[src/rtl/vending_pkg.sv]
// Shared types and default parameters for the coin acceptor.
package vending_pkg;

    // Coin denomination as reported by the sensor head.
    typedef enum logic [1:0] {
        COIN_NONE = 2'b00,
        COIN_FIVE = 2'b01,
        COIN_TEN  = 2'b10,
        COIN_BAD  = 2'b11
    } coin_t;

    // Coin qualification state machine.
    typedef enum logic [1:0] {
        ST_IDLE    = 2'b00,
        ST_QUALIFY = 2'b01,
        ST_RELEASE = 2'b10
    } acc_state_t;

    localparam int DEFAULT_DEBOUNCE_CYCLES = 4;
    localparam int DEFAULT_FIFO_DEPTH      = 4;

    // Only five and ten rupee coins are creditable.
    function automatic logic coin_is_valid(input coin_t c);
        return (c == COIN_FIVE) || (c == COIN_TEN);
    endfunction

endpackage

[src/rtl/coin_fifo.sv]
// Synchronous FIFO of qualified coins; supports push and pop in the same cycle.
module coin_fifo
    import vending_pkg::*;
#(
    parameter int DEPTH = DEFAULT_FIFO_DEPTH
) (
    input  logic                     clk,
    input  logic                     rst,
    input  logic                     push,
    input  coin_t                    push_data,
    input  logic                     pop,
    output coin_t                    pop_data,
    output logic                     full,
    output logic                     empty,
    output logic [$clog2(DEPTH):0]   count
);

    localparam int AW = $clog2(DEPTH);
    localparam int CW = AW + 1;

    coin_t           mem_q [DEPTH];
    coin_t           mem_d [DEPTH];
    logic [AW-1:0]   wr_ptr_q, wr_ptr_d;
    logic [AW-1:0]   rd_ptr_q, rd_ptr_d;
    logic [CW-1:0]   count_q, count_d;
    logic            do_push_s;
    logic            do_pop_s;

    assign full     = (count_q == CW'(DEPTH));
    assign empty    = (count_q == {CW{1'b0}});
    assign count    = count_q;
    assign pop_data = mem_q[rd_ptr_q];

    // A push into a full FIFO is only legal when a pop frees a slot this cycle.
    always_comb begin
        do_pop_s  = pop & ~empty;
        do_push_s = push & (~full | do_pop_s);
        mem_d     = mem_q;
        wr_ptr_d  = wr_ptr_q;
        rd_ptr_d  = rd_ptr_q;
        count_d   = count_q;
        if (do_push_s) begin
            mem_d[wr_ptr_q] = push_data;
            wr_ptr_d        = wr_ptr_q + AW'(1);
        end else begin
            wr_ptr_d = wr_ptr_q;
        end
        if (do_pop_s) begin
            rd_ptr_d = rd_ptr_q + AW'(1);
        end else begin
            rd_ptr_d = rd_ptr_q;
        end
        case ({do_push_s, do_pop_s})
            2'b10:   count_d = count_q + CW'(1);
            2'b01:   count_d = count_q - CW'(1);
            default: count_d = count_q;
        endcase
    end

    // Storage, pointers and occupancy registers.
    always_ff @(posedge clk) begin
        if (rst) begin
            for (int i = 0; i < DEPTH; i++) begin
                mem_q[i] <= COIN_NONE;
            end
            wr_ptr_q <= {AW{1'b0}};
            rd_ptr_q <= {AW{1'b0}};
            count_q  <= {CW{1'b0}};
        end else begin
            mem_q    <= mem_d;
            wr_ptr_q <= wr_ptr_d;
            rd_ptr_q <= rd_ptr_d;
            count_q  <= count_d;
        end
    end

endmodule

[src/rtl/coin_acceptor.sv]
// Coin acceptor: synchronizes the sensor, debounces and qualifies each coin,
// buffers valid coins and emits one credit pulse per coin when downstream is ready.
module coin_acceptor
    import vending_pkg::*;
#(
    parameter int DEBOUNCE_CYCLES = DEFAULT_DEBOUNCE_CYCLES,
    parameter int FIFO_DEPTH      = DEFAULT_FIFO_DEPTH
) (
    input  logic                          clk,
    input  logic                          rst,
    input  logic                          coin_sense,
    input  logic [1:0]                    coin_type,
    input  logic                          accept_en,
    output logic                          five_rup,
    output logic                          ten_rup,
    output logic                          reject,
    output logic [$clog2(FIFO_DEPTH):0]   coin_count
);

    localparam logic [3:0] DEB = 4'(DEBOUNCE_CYCLES);

    logic        sense_s1_q, sense_s2_q;
    logic [1:0]  type_s1_q, type_s2_q;
    acc_state_t  state_q, state_d;
    logic [3:0]  cnt_q, cnt_d;
    coin_t       held_q, held_d;
    logic        five_q, five_d;
    logic        ten_q, ten_d;
    logic        reject_q, reject_d;
    logic        qualify_s;
    logic        push_s;
    logic        pop_s;
    coin_t       type_sync_s;
    coin_t       head_s;
    logic        full_s;
    logic        empty_s;

    assign type_sync_s = coin_t'(type_s2_q);
    assign five_rup    = five_q;
    assign ten_rup     = ten_q;
    assign reject      = reject_q;

    // Two-flop synchronizer for the asynchronous sensor inputs.
    always_ff @(posedge clk) begin
        if (rst) begin
            sense_s1_q <= 1'b0;
            sense_s2_q <= 1'b0;
            type_s1_q  <= 2'b00;
            type_s2_q  <= 2'b00;
        end else begin
            sense_s1_q <= coin_sense;
            sense_s2_q <= sense_s1_q;
            type_s1_q  <= coin_type;
            type_s2_q  <= type_s1_q;
        end
    end

    // Debounce FSM: qualify on a stable run, then wait for a stable release.
    always_comb begin
        state_d   = state_q;
        cnt_d     = cnt_q;
        held_d    = held_q;
        qualify_s = 1'b0;
        case (state_q)
            ST_IDLE: begin
                if (sense_s2_q) begin
                    state_d = ST_QUALIFY;
                    cnt_d   = 4'd1;
                    held_d  = type_sync_s;
                end else begin
                    cnt_d = 4'd0;
                end
            end
            ST_QUALIFY: begin
                if (!sense_s2_q) begin
                    state_d = ST_IDLE;
                    cnt_d   = 4'd0;
                end else if (type_sync_s != held_q) begin
                    cnt_d  = 4'd1;
                    held_d = type_sync_s;
                end else if ((cnt_q + 4'd1) == DEB) begin
                    qualify_s = 1'b1;
                    state_d   = ST_RELEASE;
                    cnt_d     = 4'd0;
                end else begin
                    cnt_d = cnt_q + 4'd1;
                end
            end
            ST_RELEASE: begin
                if (sense_s2_q) begin
                    cnt_d = 4'd0;
                end else if ((cnt_q + 4'd1) == DEB) begin
                    state_d = ST_IDLE;
                    cnt_d   = 4'd0;
                end else begin
                    cnt_d = cnt_q + 4'd1;
                end
            end
            default: begin
                state_d = ST_IDLE;
                cnt_d   = 4'd0;
            end
        endcase
    end

    // Pop/push decisions and next values of the registered output pulses.
    always_comb begin
        pop_s    = accept_en & ~empty_s;
        push_s   = qualify_s & coin_is_valid(held_q);
        reject_d = qualify_s & (~coin_is_valid(held_q) | (full_s & ~pop_s));
        five_d   = pop_s & (head_s == COIN_FIVE);
        ten_d    = pop_s & (head_s == COIN_TEN);
    end

    // FSM state and output pulse registers.
    always_ff @(posedge clk) begin
        if (rst) begin
            state_q  <= ST_IDLE;
            cnt_q    <= 4'd0;
            held_q   <= COIN_NONE;
            five_q   <= 1'b0;
            ten_q    <= 1'b0;
            reject_q <= 1'b0;
        end else begin
            state_q  <= state_d;
            cnt_q    <= cnt_d;
            held_q   <= held_d;
            five_q   <= five_d;
            ten_q    <= ten_d;
            reject_q <= reject_d;
        end
    end

    coin_fifo #(
        .DEPTH (FIFO_DEPTH)
    ) u_fifo (
        .clk       (clk),
        .rst       (rst),
        .push      (push_s),
        .push_data (held_q),
        .pop       (pop_s),
        .pop_data  (head_s),
        .full      (full_s),
        .empty     (empty_s),
        .count     (coin_count)
    );

endmodule

[config.mk]
export PLATFORM = asap7
export DESIGN_NAME = coin_acceptor
export DESIGN_NICKNAME = d
export VERILOG_FILES = /design/src/rtl/vending_pkg.sv /design/src/rtl/coin_fifo.sv /design/src/rtl/coin_acceptor.sv
export SDC_FILE = /design/constraint.sdc
export NUM_CORES = 1
export LEC_CHECK = 0
export BUFFER_PORTS_ARGS = -buffer_cell BUFx4_ASAP7_75t_R
export CAP_MARGIN = 10
export CORE_MARGIN = 2
export CORE_UTILIZATION = 55
export CORNER = BC
export DETAILED_ROUTE_END_ITERATION = 8
export GPL_TIMING_DRIVEN = 0
export HOLD_SLACK_MARGIN = 10.0
export PLACE_DENSITY = 0.8
export SYNTH_ARGS = -nofsm -noshare
export SYNTH_HDL_FRONTEND = slang
export SYNTH_SLANG_ARGS = --single-unit
[constraint.sdc]
# times in ps, capacitances in fF
create_clock -name clk -period 300 [get_ports clk]
set_input_delay 75 -clock clk [delete_from_list [all_inputs] [get_ports clk]]
set_output_delay 75 -clock clk [all_outputs]
set_load 2 [all_outputs]
# Yosys cells after proc, flatten, opt, wreduce, memory -nomap -nowiden
# Index checks and enable logic that the tools add are counted.
word_totals:
  elab_cells: 95
  inputBits: 6
  out_inout_bits: 6
  ff_bits: 32
op_classes:
  add_sub_neg: 5
  reduce_logical: 8
  n_mux: 28
  n_lt_le_gt_ge: 3
  n_bitwise: 16
  n_eq_ne: 18
op_table:
  columns: ["cell", "count"]
  rows:
  - ["2-bit 2-to-1 mux", 12]
  - ["4-bit 2-to-1 mux", 4]
  - ["4-bit case mux with 3 select lines", 1]
  - ["2-bit != test (second input constant)", 5]
  - ["1-bit AND", 8]
  - ["8-bit bitwise mux", 1]
  - ["2-bit by 1-bit == test with 1-bit output (second input constant)", 4]
  - ["2-bit == test (second input constant)", 4]
  - ["3-bit greater-or-equal comparator (second input constant)", 2]
  - ["3-bit != test (second input constant)", 2]
  - ["2-bit NOT with 3-bit output", 2]
  - ["2-bit case mux with 3 select lines", 1]
  - ["3-bit case mux with 2 select lines", 1]
  - ["1-bit 2-to-1 mux", 5]
  - ["5-bit AND reduction", 1]
  - ["2-bit by 1-bit adder with 2-bit output (second input constant)", 2]
  - ["4-bit by 1-bit adder with 4-bit output (second input constant)", 1]
  - ["2-bit binary-select mux with 2-bit select", 1]
  - ["2-bit demux with 2-bit select", 1]
  - ["4-bit by 3-bit == test with 1-bit output (second input constant)", 1]
  - ["1-bit NOT", 4]
  - ["2-bit case mux with 2 select lines", 1]
  - ["4-bit AND reduction", 1]
  - ["2-bit nonzero test", 2]
  - ["10 further kinds", 11]

# Depth between registers and ports, before layout
# Gate-level depths: netlist (run 1).
logic_depth:
  depth_word: 10
  depth_mapped: 6
  depth_no_buf: 5

# Hierarchy
# A second synthesis (run 1) with hierarchy kept.
unflattened:
  cells_unflattened: 180
  hier_area_um2: 23.168
by_module_without_submodules:
  columns: ["module", "seq_area_each_um2", "instances", "cells_per_inst", "area_per_inst_um2"]
  rows:
  - ["coin_fifo", 4.374, 1, 103, 12.743]
  - ["coin_acceptor", 4.957, 1, 77, 10.425]

# Worst setup path after synthesis (run 1)
# Ideal clock, no wire load.
synth_path:
  path_type: "reg-to-reg"
  startpoint: "register held_q[0]"
  endpoint: "register u_fifo.mem_q[0] in the netlist's numbering"
  setup_time_ps: 10.2
  stages_incl_launch_ff: 6
  t_required_ps: 289.8
  synth_period_minus_slack_ps: 210.8
  path_buffers: 0
  arrival_time_ps: 200.6
  slack_ps: 89.2
  cell_sequence: "DFFHQNx1 -> XOR2x2 -> OR5x1 -> OR4x2 -> OR3x1 -> OA211x2"
synth_between:
  elab_chain_cells: 6
  elab_cells_between_ends: 10
  classes_between: "eq/ne: 3; mux: 4; bitwise: 2; reduce/logical: 1"
synth_rtl:
  columns: ["element", "line", "text"]
  rows:
  - ["start, declared", "coin_acceptor.sv:26", "coin_t held_q, held_d;"]
  - ["start signal, assigned", "coin_acceptor.sv:127", "held_q <= held_d;"]
  - ["2-bit != test", "coin_acceptor.sv:78", "end else if (type_sync_s != held_q) begin"]
  - ["1-bit 2-to-1 mux", "coin_acceptor.sv:78", null]
  - ["1-bit 2-to-1 mux", "coin_acceptor.sv:75", "if (!sense_s2_q) begin"]
  - ["1-bit 2-to-1 mux", "coin_acceptor.sv:64", "case (state_q)"]
  - ["1-bit AND", "coin_acceptor.sv:109", "push_s = qualify_s & coin_is_valid(held_q);"]
  - ["1-bit AND", "coin_fifo.sv:37", "do_push_s = push & (~full | do_pop_s);"]
  - ["end signal, assigned", "coin_fifo.sv:70", "mem_q <= mem_d;"]
  - ["end, declared", "coin_fifo.sv:21", "coin_t mem_q [DEPTH];"]
# Parallel ways exist; a longest one is shown, timed or not.
# A chain may end at the register's enable or synchronous reset.

# Final worst setup path (run 1)
layout_path:
  startpoint: "register held_q[0]"
  endpoint: "register u_fifo.mem_q[4] in the netlist's numbering"
# Same word-level chain as after synthesis.

==> results.md, run 1 <==
- Mapped Nets: between 150 and 200
- Starting density of the core: 0.576
- Post-route ant nets: 0
- I/O Buffers: 11
- CTS clk-pin slew, worst paths: between 20 and 25 ps
- Leakage: around 0.017 uW
- Post-place setup slack: 68.1 ps
- GR Util M4: 0.0198
- # hold bufs at CTS: 0
- Die Y: 10.4 um
- Status: completed
- Setup CP Type: flop to flop
- Syn_area_per_cell: 0.133 um^2
- M3 WL: about 170 um
- Worst skew pair latency: 36 ps
- Hold Crit Class: flop to flop
- Wire length on M2: 141 um
- Netlist cell types: 26
- GR Overflow Total: 0
- Global-route wire length before repair: roughly 580 um
- PnR worst setup slack: 76.8 ps
- Minimum clock period: 223 ps
- Final Slew Violations: 0
- Final WL: 341 um
- Clock share of power: 0.331
- M3 Usage GRT: 0.0832
- Switching power total: 64.9 uW
- Max-cap viol count: 0
- Worst Skew: 2.50 ps
- Post-Layout Cell Count: 237
- Peak VDD IR: 2810 uV
- Vias per cell: 6.06
- PnR Total Power: approximately 280 uW
- Filler cells: 216
- Vias in the first global route: between 1k and 1.5k
- Fmax: about 4.5 GHz
- M4 WL post-DR: slightly below 30 um
- Io pins: 12
- P&R area growth vs syn: 13.6%
- RSZ-0062 raised after global routing: no
- Worst-margin pin slew: 49.6 ps
- Logic pwr share: 0.074
- Pwr dens: 10700 nW/um^2
- Cell count after placement: 229
- Final Hold Vio Count: 0
- CP startpoint kind: flop
- Required time of the critical path: between 300 and 400 ps
- Die Wd: around 10 um
- Root Driver: BUFx2
- Switching share of power: 0.235
- Die Footprint: about 110 um^2
- DRC violations left: 0
- Sequential Power Share: 0.595
- CP Capture Type: flop
- Yosys warns: 1
- Syn Inst Count: 172
- Data arrival time of the worst path: 247 ps
- Tcrit/Tclk final: 0.744
- Total number of vias: 1437
- CTS tree: done
- Final setup fails: 0
- GP Congestion: 0.504
- Layer carrying the most global-route usage: M3
- Sequential area share after synthesis: 0.409
- Cell area after synthesis: between 20 and 25 um^2
- Starting DRT DRC Count: 31
- CTS max path bufs: 2
- Num CTS Buffers: 5
- Overall Global Routing Usage: 0.0405
- Number of diodes: 0
- Core ar.: a little under 40 um^2
- Clock sink count: 32
- Internal Power: 211 uW
- H-tree depth: 2
- Pin count of the biggest net entering global routing: 11
- Slew margin rel.: 0.845
- WL per Instance: 1.44 um
- DP Wirelength: 273 um
- Share of cells above drive strength 1: 0.387
- FP Rows: 23
- Worst hold margin: about 32 ps
- Initial DRT Pass Iterations: 2
- Post-CTS resize count: 0
- Setup bufs post-CTS: 0
- M2 GRT Util: 0.0829
- CP max FO: 6
- Final net count: 196
- Register bit total from synthesis: 32
- Setup TNS: 0 ps
worst max-delay path, cell delays in order (launching register included):
cell and delay, ps:
DFFHQNx1 54, XOR2x2 26, OR5x1 45, OR4x2 43
OR2x4 29, AOI221x1 13
layout make-up:
| class | instances | area (um^2) | area share |
|---|---|---|---|
| Buffer | 6 | 0.452 | 0.0175 |
| Timing Repair Buffer | 11 | 1.12 | 0.0434 |
| Clock buffer | 8 | 0.627 | 0.0242 |
| Tap cell | 46 | 1.34 | 0.0518 |
| Inverter | 21 | 0.919 | 0.0355 |
| Sequential cell | 32 | 9.33 | 0.360 |
| Multi-Input combinational cell | 113 | 12.1 | 0.467 |
cell families after synthesis:
| logic type | after synthesis | synth area share |
|---|---|---|
| and+or+nand+nor | 72 | 0.290 |
| xor gates and xnor gates | 9 | 0.0633 |
| buffers and inverters | 27 | 0.0601 |
| AOI/OAI and AO/OA | 32 | 0.177 |
| DFF | 32 | 0.409 |
state kept, by name (all words and copies together), names as in the netlist:
name	count
u_fifo.mem_q	8
cnt_q	4
u_fifo.count	3
held_q	2
state_q	2
type_s1_q	2
type_s2_q	2
u_fifo.rd_ptr_q	2
u_fifo.wr_ptr_q	2
five_rup	1
reject	1
sense_s1_q	1
sense_s2_q	1
ten_rup	1
metal layers:
layer  part of all wire  up-vias
M2                 0.41      746
M4                0.085        7
M6                    0        0
M1                    -      617
M7                    0        -
M3                 0.49       67
M5                0.012        0
per-stage QoR:
step	area, um^2	util
floorplan	22.8	-
global placement	25.3	0.639
detailed placement	25.3	0.639
CTS	25.9	0.654
global route	25.9	0.654
finish	25.9	0.654
power by group through the flow:
| stage | clock network, uW | logic, uW | registers [uW] |
|---|---|---|---|
| final | 91.4 | 20.3 | 164 |
| after global routing | 97.6 | 21.0 | 164 |
| after CTS | 92.9 | 20.2 | 164 |
| after detailed placement | 0 | 20.2 | 171 |
| after global placement | 0 | 19.9 | 171 |
| after floorplan | 0 | 15.7 | 171 |
Yosys cell counts, drive strengths merged:
cell type	instances	area share
AOI221	5	0.045
XOR2	4	0.028
OA211	12	0.061
AO21	6	0.023
NOR2	14	0.054
OR5	1	0.0051
AND5	1	0.0051
AND3	6	0.023
INV	21	0.040
OA21	4	0.018
AOI21	2	0.010
OA31	1	0.0096
XNOR2	5	0.035
OR3	8	0.033
AND4	4	0.018
BUF	6	0.020
NAND2	13	0.050
OR2	3	0.014
DFFHQN	32	0.41
OAI21	2	0.010
OR4	5	0.024
AND2	17	0.065
final timing paths:
check | to | cells after the start | slack (ps) | startpoint
setup / recovery | u_fifo.mem_q[4]$_SDFFE_PP0P_ | 5 | 77 | held_q[0]$_SDFFE_PP0P_
hold / removal | type_s2_q[0]$_SDFF_PP0_ | 1 | 32 | type_s1_q[0]$_SDFF_PP0_
setup reg to reg | u_fifo.mem_q[4]$_SDFFE_PP0P_ | 5 | 77 | held_q[0]$_SDFFE_PP0P_
hold reg to reg | type_s2_q[0]$_SDFF_PP0_ | 1 | 32 | type_s1_q[0]$_SDFF_PP0_
placed cells by master, fill, tap and decap left out:
cell type,instances
AOI221x1,5
OR2x4,2
OA21x2,4
NAND2x1,13
XNOR2x2,5
AOI21x1,2
AND5x1,1
AND2x2,17
OR4x1,3
NOR2x1,14
BUFx3,1
OAI21x1,2
OA31x2,1
DFFHQNx1,32
BUFx4,11
XOR2x2,4
OR4x2,2
OR3x1,7
OR2x2,1
INVx1,21
AND3x1,6
AND4x1,4
OA211x2,12
BUFx2,12
AO21x1,6
OR3x4,1
OR5x1,1
BUFx4f,1
Power figures use the tool's default switching activity.
==> run 2, diff against run 1 <==
- ABC_AREA: not set -> 1
- CORE_UTILIZATION: 55 -> 54
- PLACE_DENSITY: 0.8 -> 0.82
- clock period: 300 -> 198 ps (I/O delays scaled with it)
==> results.md, run 2 <==
- Final Slew Violations: 0
- Final Hold Vio Count: 0
- Core ar.: 42.7 um^2
- Hold depth: 2
- PnR Total Power: 595 uW
- Io pins: 12
- Hold Crit Start: rst
- Share of cells above drive strength 1: 0.346
- DRC violations left: 0
- Data arrival time of the worst path: approximately 220 ps
- Status: completed
- Sequential area share after synthesis: 0.387
- Yosys warns: 1
- Total number of vias: 1455
- Starting DRT DRC Count: 10
- Tcrit/Tclk final: 0.967
- Filler cells: about 210
- Final net count: 213
- P&R area growth vs syn: 14.8%
- Seq. cell area: approximately 9.4 um^2
- CP Capture Type: flop
- Overall Global Routing Usage: 0.0416
- Worst Skew: 2.59 ps
- Required time of the critical path: ~230 ps
- GP Congestion: 0.488
- Num CTS Buffers: 5
- CTS max path bufs: 2
- Setup CP Type: flop to flop
- Synth async-reset ratio: 0
- R2R setup slack: 7 ps
- Clock sink count: 32
- CP startpoint kind: flop
- Peak VDD IR: 3980 uV
- CTS clk-pin slew, worst paths: about 22 ps
- CP max FO: 8
- Die Wd: 10.7 um
- Most common cell after layout, fill and taps aside: DFFHQNx1
- RSZ-0062 raised after global routing: no
- Setup TNS: 0 ps
- Syn_area_per_cell: 0.130 um^2
- Worst skew pair latency: 37 ps
- H-tree depth: 2
- Vias in the first global route: ~1.4k
- Final WL: 362 um
- Netlist cell types: 29
- Most frequent cell after synthesis: DFFHQNx1
- Hold Crit Class: primary input to flop
- Pwr dens: 21500 nW/um^2
- Global-route wire length before repair: 615 um
- Number of diodes: 0
- Most instantiated cells after synthesis: DFFHQNx1, INVx1, NOR2x1, AND3x1, AO21x1
- Cell taking the most area after synthesis: DFFHQNx1
- Commonest cells after routing, fill and taps aside: DFFHQNx1, NOR2x1, INVx1
- Worst-margin pin slew: 41.4 ps
- Die Footprint: 114 um^2
- # hold bufs at CTS: 0
- Root Driver: BUFx2
- Yosys top cell area share: 0.387
- Max reg flops: 8
- WL per Instance: about 1.4 um
- Mapped Nets: 192
- Slew margin rel.: 0.871
- Leakage: 0.0172 uW
- I/O Buffers: 10
- Synth top area cells: DFFHQNx1, NOR2x1, AND3x1
- FP Rows: 24
- CTS tree: done
- Pin count of the biggest net entering global routing: 11
- Register bit total from synthesis: 32
- FF-to-FF path depth: 9
- Initial DRT Pass Iterations: 2
- Biggest register: u_fifo.mem_q
- Minimum clock period: 191 ps
- GR Overflow Total: 0
- Util after Layout: 0.648
- Syn Inst Count: 186
- Top FF cell, synth: DFFHQNx1
- DP Wirelength: slightly below 300 um
- Vias per cell: 5.68
- Final setup fails: 0
- Die Y: 10.7 um
- Worst r2r dst: u_fifo.count[2]$_SDFFE_PP0P_
- Post-route ant nets: 0
- Origin of the critical flop-to-flop path: state_q[1]$_SDFFE_PP0P_
- Max-cap viol count: 0
- WHS Endpoint: type_s2_q[1]$_SDFF_PP0_
- Fmax: 5.22 GHz
- Starting density of the core: 0.565
- Cell area after synthesis: 24.1 um^2
- Area of the multi-input gates: 13.1 um^2
[run 2: cell types whose count changed after synthesis, sizes merged, moves of 3 or more]
| cell | delta |
|---|---|
| OA211 | -10 |
| INV | +5 |
| OR4 | -5 |
| AO21 | +11 |
| AND2 | -10 |
| AND3 | +13 |
| AND4 | -3 |
| AOI221 | -5 |
| OA21 | +7 |
| OR3 | -8 |
| NOR2 | +13 |
[run 2: final cells by class]
cell class / count / area share
buffer: 6 / 0.0227
clock buffer: 8 / 0.0227
inverter: 26 / 0.0443
multi-input combinational: 122 / 0.473
sequential: 32 / 0.338
tap: 48 / 0.0506
timing repair buffer: 14 / 0.0490
[run 2: report_power, final]
part / internal [uW] / switching (uW) / leakage (uW)
Sequential: 267 / 18.6 / 0.00533
Clock: 58.9 / 80.3 / 0.000391
Combinational: 78.5 / 91.6 / 0.0115
Total: 404 / 190 / 0.0172
[run 2: cell families after synthesis]
logic type / count (synthesis) / synth area share
flip-flops: 32 / 0.387
XOR/XNOR: 8 / 0.0544
AO/OA/AOI/OAI: 40 / 0.172
buffers and inverters: 32 / 0.0762
AND/OR/NAND/NOR: 74 / 0.311
[run 2: per-layer routing]
layer | track usage | up-vias | wire (um)
M7 | 0 | - | 0
M6 | 0 | 0 | 0
M5 | 0.0122 | 0 | 5
M4 | 0.0204 | 6 | 23
M3 | 0.0829 | 34 | 177
M2 | 0.0866 | 781 | 155
M1 | - | 634 | -
[run 2: worst max-delay path: stages, from the launching register on]
cell	delay [ps]
DFFHQNx1	50
INVx3	11
NOR2x2	10
NAND2x1	22
NOR3x2	27
AOI21x1	16
NAND2x1	9
NAND2x1	14
OAI21x1	12
NOR2x2	8
[run 2: worst max-delay path by stage]
stage                                 start                               to  cells after the start
CTS                  held_q[0]$_SDFFE_PP0P_     u_fifo.count[2]$_SDFFE_PP0P_                      8
global placement     held_q[1]$_SDFFE_PP0P_     u_fifo.count[2]$_SDFFE_PP0P_                      8
global route            cnt_q[0]$_SDFF_PP0_  u_fifo.wr_ptr_q[1]$_SDFFE_PP0P_                      9
detailed placement   held_q[1]$_SDFFE_PP0P_     u_fifo.count[2]$_SDFFE_PP0P_                      8
finish              state_q[1]$_SDFFE_PP0P_     u_fifo.count[2]$_SDFFE_PP0P_                      9
floorplan            held_q[1]$_SDFFE_PP0P_     u_fifo.count[2]$_SDFFE_PP0P_                      8
[run 2: repair_timing]
action / CTS / global route
setup buffers: 0 / 3
setup endpoints to repair: 1 / 2
endpoints found under the hold margin: 0 / 0
cloned: 0 / 1
pin swaps: 0 / 1
gates resized for setup: 1 / 3
[run 2: per-stage QoR]
step	hold slack, ps	setup slack [ps]	cells	cell area, um^2
after global routing	25.2	0.258	256	27.7
after detailed placement	33.4	-2.53	244	26.5
after global placement	33.0	-0.797	244	26.5
final	26.0	6.56	256	27.7
after CTS	25.2	1.28	252	27.2
after floorplan	32.7	8.72	186	24.1
==> run 3, diff against run 2 <==
- ABC_AREA: 1 -> not set
- CORE_ASPECT_RATIO: not set -> 1.5
- CORE_UTILIZATION: 54 -> 53
- CTS_CLUSTER_DIAMETER: not set -> 8
- PLACE_DENSITY: 0.82 -> 0.81
==> results.md, run 3 (synthesis gave the netlist of run 1 again) <==
- Vias in the first global route: about 1.6k
- CTS clk-pin slew, worst paths: around 24 ps
- Filler cells: 199
- Clock share of power: 0.446
- Final Cell Area: between 20 and 30 um^2
- GP Congestion: 0.496
- Commonest cells after routing, fill and taps aside: DFFHQNx1, INVx1, BUFx3, AND2x2, NOR2x1
- Leakage: 0.0200 uW
- RSZ-0062 raised after global routing: yes
- Area of the multi-input gates: 12.5 um^2
- Share of cells above drive strength 1: 0.461
- Biggest register: u_fifo.mem_q
- H-tree depth: 2
- Clock sink count: 32
- Placed Area: 25.7 um^2
- Final WL: 387 um
- CP Capture Type: flop
- P&R area growth vs syn: 25.1%
- Hold Crit Class: primary input to flop
- Seq. cell area: roughly 9.4 um^2
- # hold bufs at CTS: 0
- Die Y: 12.0 um
- Peak VDD IR: ~13000 uV
- Tcrit/Tclk final: 1.04
- I/O Buffers: 11
- CTS max path bufs: 2
- Switching power total: 113 uW
- Sequential Power Share: 0.481
- Total number of vias: 1573
- Setup CP Type: flop to flop
- Worst skew pair latency: 38 ps
- CP startpoint kind: flop
- Pwr dens: 18100 nW/um^2
- Final setup fails: 6
- Post-route ant nets: 0
- Data arrival time of the worst path: 244 ps
- Max-cap viol count: 0
- Starting DRT DRC Count: 26
- Required time of the critical path: about 240 ps
- Root Driver: BUFx2
- PnR worst setup slack: -7.57 ps
- FP Rows: 29
- Worst Skew: 3.22 ps
- Switching share of power: 0.219
- DP Wirelength: slightly below 300 um
- Die Wd: between 9 and 10 um
- Number of diodes: 0
- Final Slew Violations: 0
- DRC violations left: 0
- CTS tree: done
- Die Footprint: 113 um^2
- WL per Instance: 1.47 um
- Io pins: 12
- Minimum clock period: about 210 ps
- CP max FO: 6
- Util after Layout: 0.689
- Max reg flops: 8
- Failing checks: negative setup slack
- Overall Global Routing Usage: 0.0448
- GR Overflow Total: 0
- Status: complete, but fails checks
- Final net count: 211
- Internal Power: a little over 400 uW
- Initial DRT Pass Iterations: 2
- Most common cell after layout, fill and taps aside: DFFHQNx1
- Slew margin rel.: 0.846
- Starting density of the core: 0.550
- Pin count of the biggest net entering global routing: 12
- Final Hold Vio Count: 0
- Vias per cell: 5.96
- Num CTS Buffers: 5
- Global-route wire length before repair: slightly below 700 um
- Core ar.: 41.4 um^2
- Logic pwr share: 0.073
- Worst-margin pin slew: between 40 and 50 ps
- Fmax: 4.86 GHz
[run 3: changes by cell type in the layout (fill, tap and decap cells not counted), sizes merged, moves of 10 or more]
cell / delta
AND3: -13
NOR2: -13
AO21: -11
BUF: +11
AND2: +10
OA211: +10
[run 3: timing repair]
item                                   CTS  global route
setup buffers                           14             1
gates resized for setup                  5             2
setup endpoints to repair               10            11
pin swaps                                6             6
endpoints found under the hold margin    0             0
[run 3: critical path: stages, from the launching register on]
cell and delay (ps):
DFFHQNx2 50, BUFx3 16, XNOR2x2 26, AO21x2 23, OR4x2 41, OR3x1 23, OA211x2 25
[run 3: worst paths after layout]
kind                      startpoint                           end  slack [ps]  depth (start not counted)
max           held_q[0]$_SDFFE_PP0P_  u_fifo.mem_q[1]$_SDFFE_PP0P_          -8                          6
min reg2reg  type_s1_q[1]$_SDFF_PP0_       type_s2_q[1]$_SDFF_PP0_          34                          1
min                       coin_sense         sense_s1_q$_SDFF_PP0_          26                          2
max reg2reg   held_q[0]$_SDFFE_PP0P_  u_fifo.mem_q[1]$_SDFFE_PP0P_          -8                          6
[run 3: per-stage QoR]
| stage | cells | setup slack, ps | TNS [ps] | power (uW) | hold WS (ps) |
|---|---|---|---|---|---|
| floorplan | 172 | -11.6 | -53.1 | 282 | 32.8 |
| global placement | 241 | -22.6 | -141 | 289 | 33.1 |
| detailed placement | 241 | -23.7 | -150 | 290 | 33.2 |
| CTS | 263 | -9.12 | -39.5 | 515 | 26.1 |
| global route | 264 | -11.5 | -55.0 | 527 | 24.6 |
| finish | 264 | -7.57 | -29.7 | 516 | 26.2 |
[run 3: power groups by stage]
stage	Sequential [uW]	Clock (uW)	Combinational [uW]
after floorplan	259	0	23.8
after global placement	259	0	30.1
after detailed placement	259	0	30.5
after CTS	248	231	36.7
after global routing	248	239	38.9
final	248	230	37.6
[run 3: metal layers]
| layer | routed length [um] | GRT usage | vias up |
|---|---|---|---|
| M1 | - | - | 647 |
| M2 | 132 | 0.0769 | 873 |
| M3 | 226 | 0.106 | 46 |
| M4 | 21 | 0.0169 | 7 |
| M5 | 6 | 0.0137 | 0 |
| M6 | 0 | 0 | 0 |
| M7 | 0 | 0 | - |
[run 3: layout make-up]
| class | instances | area share |
|---|---|---|
| Clock inverter | 1 | 0.00255 |
| Tap cell | 58 | 0.0593 |
| Clock buffer | 7 | 0.0363 |
| Buffer | 6 | 0.0164 |
| Inverter | 21 | 0.0322 |
| Timing Repair Buffer | 26 | 0.0874 |
| Sequential cell | 32 | 0.329 |
| Multi-Input combinational cell | 113 | 0.437 |
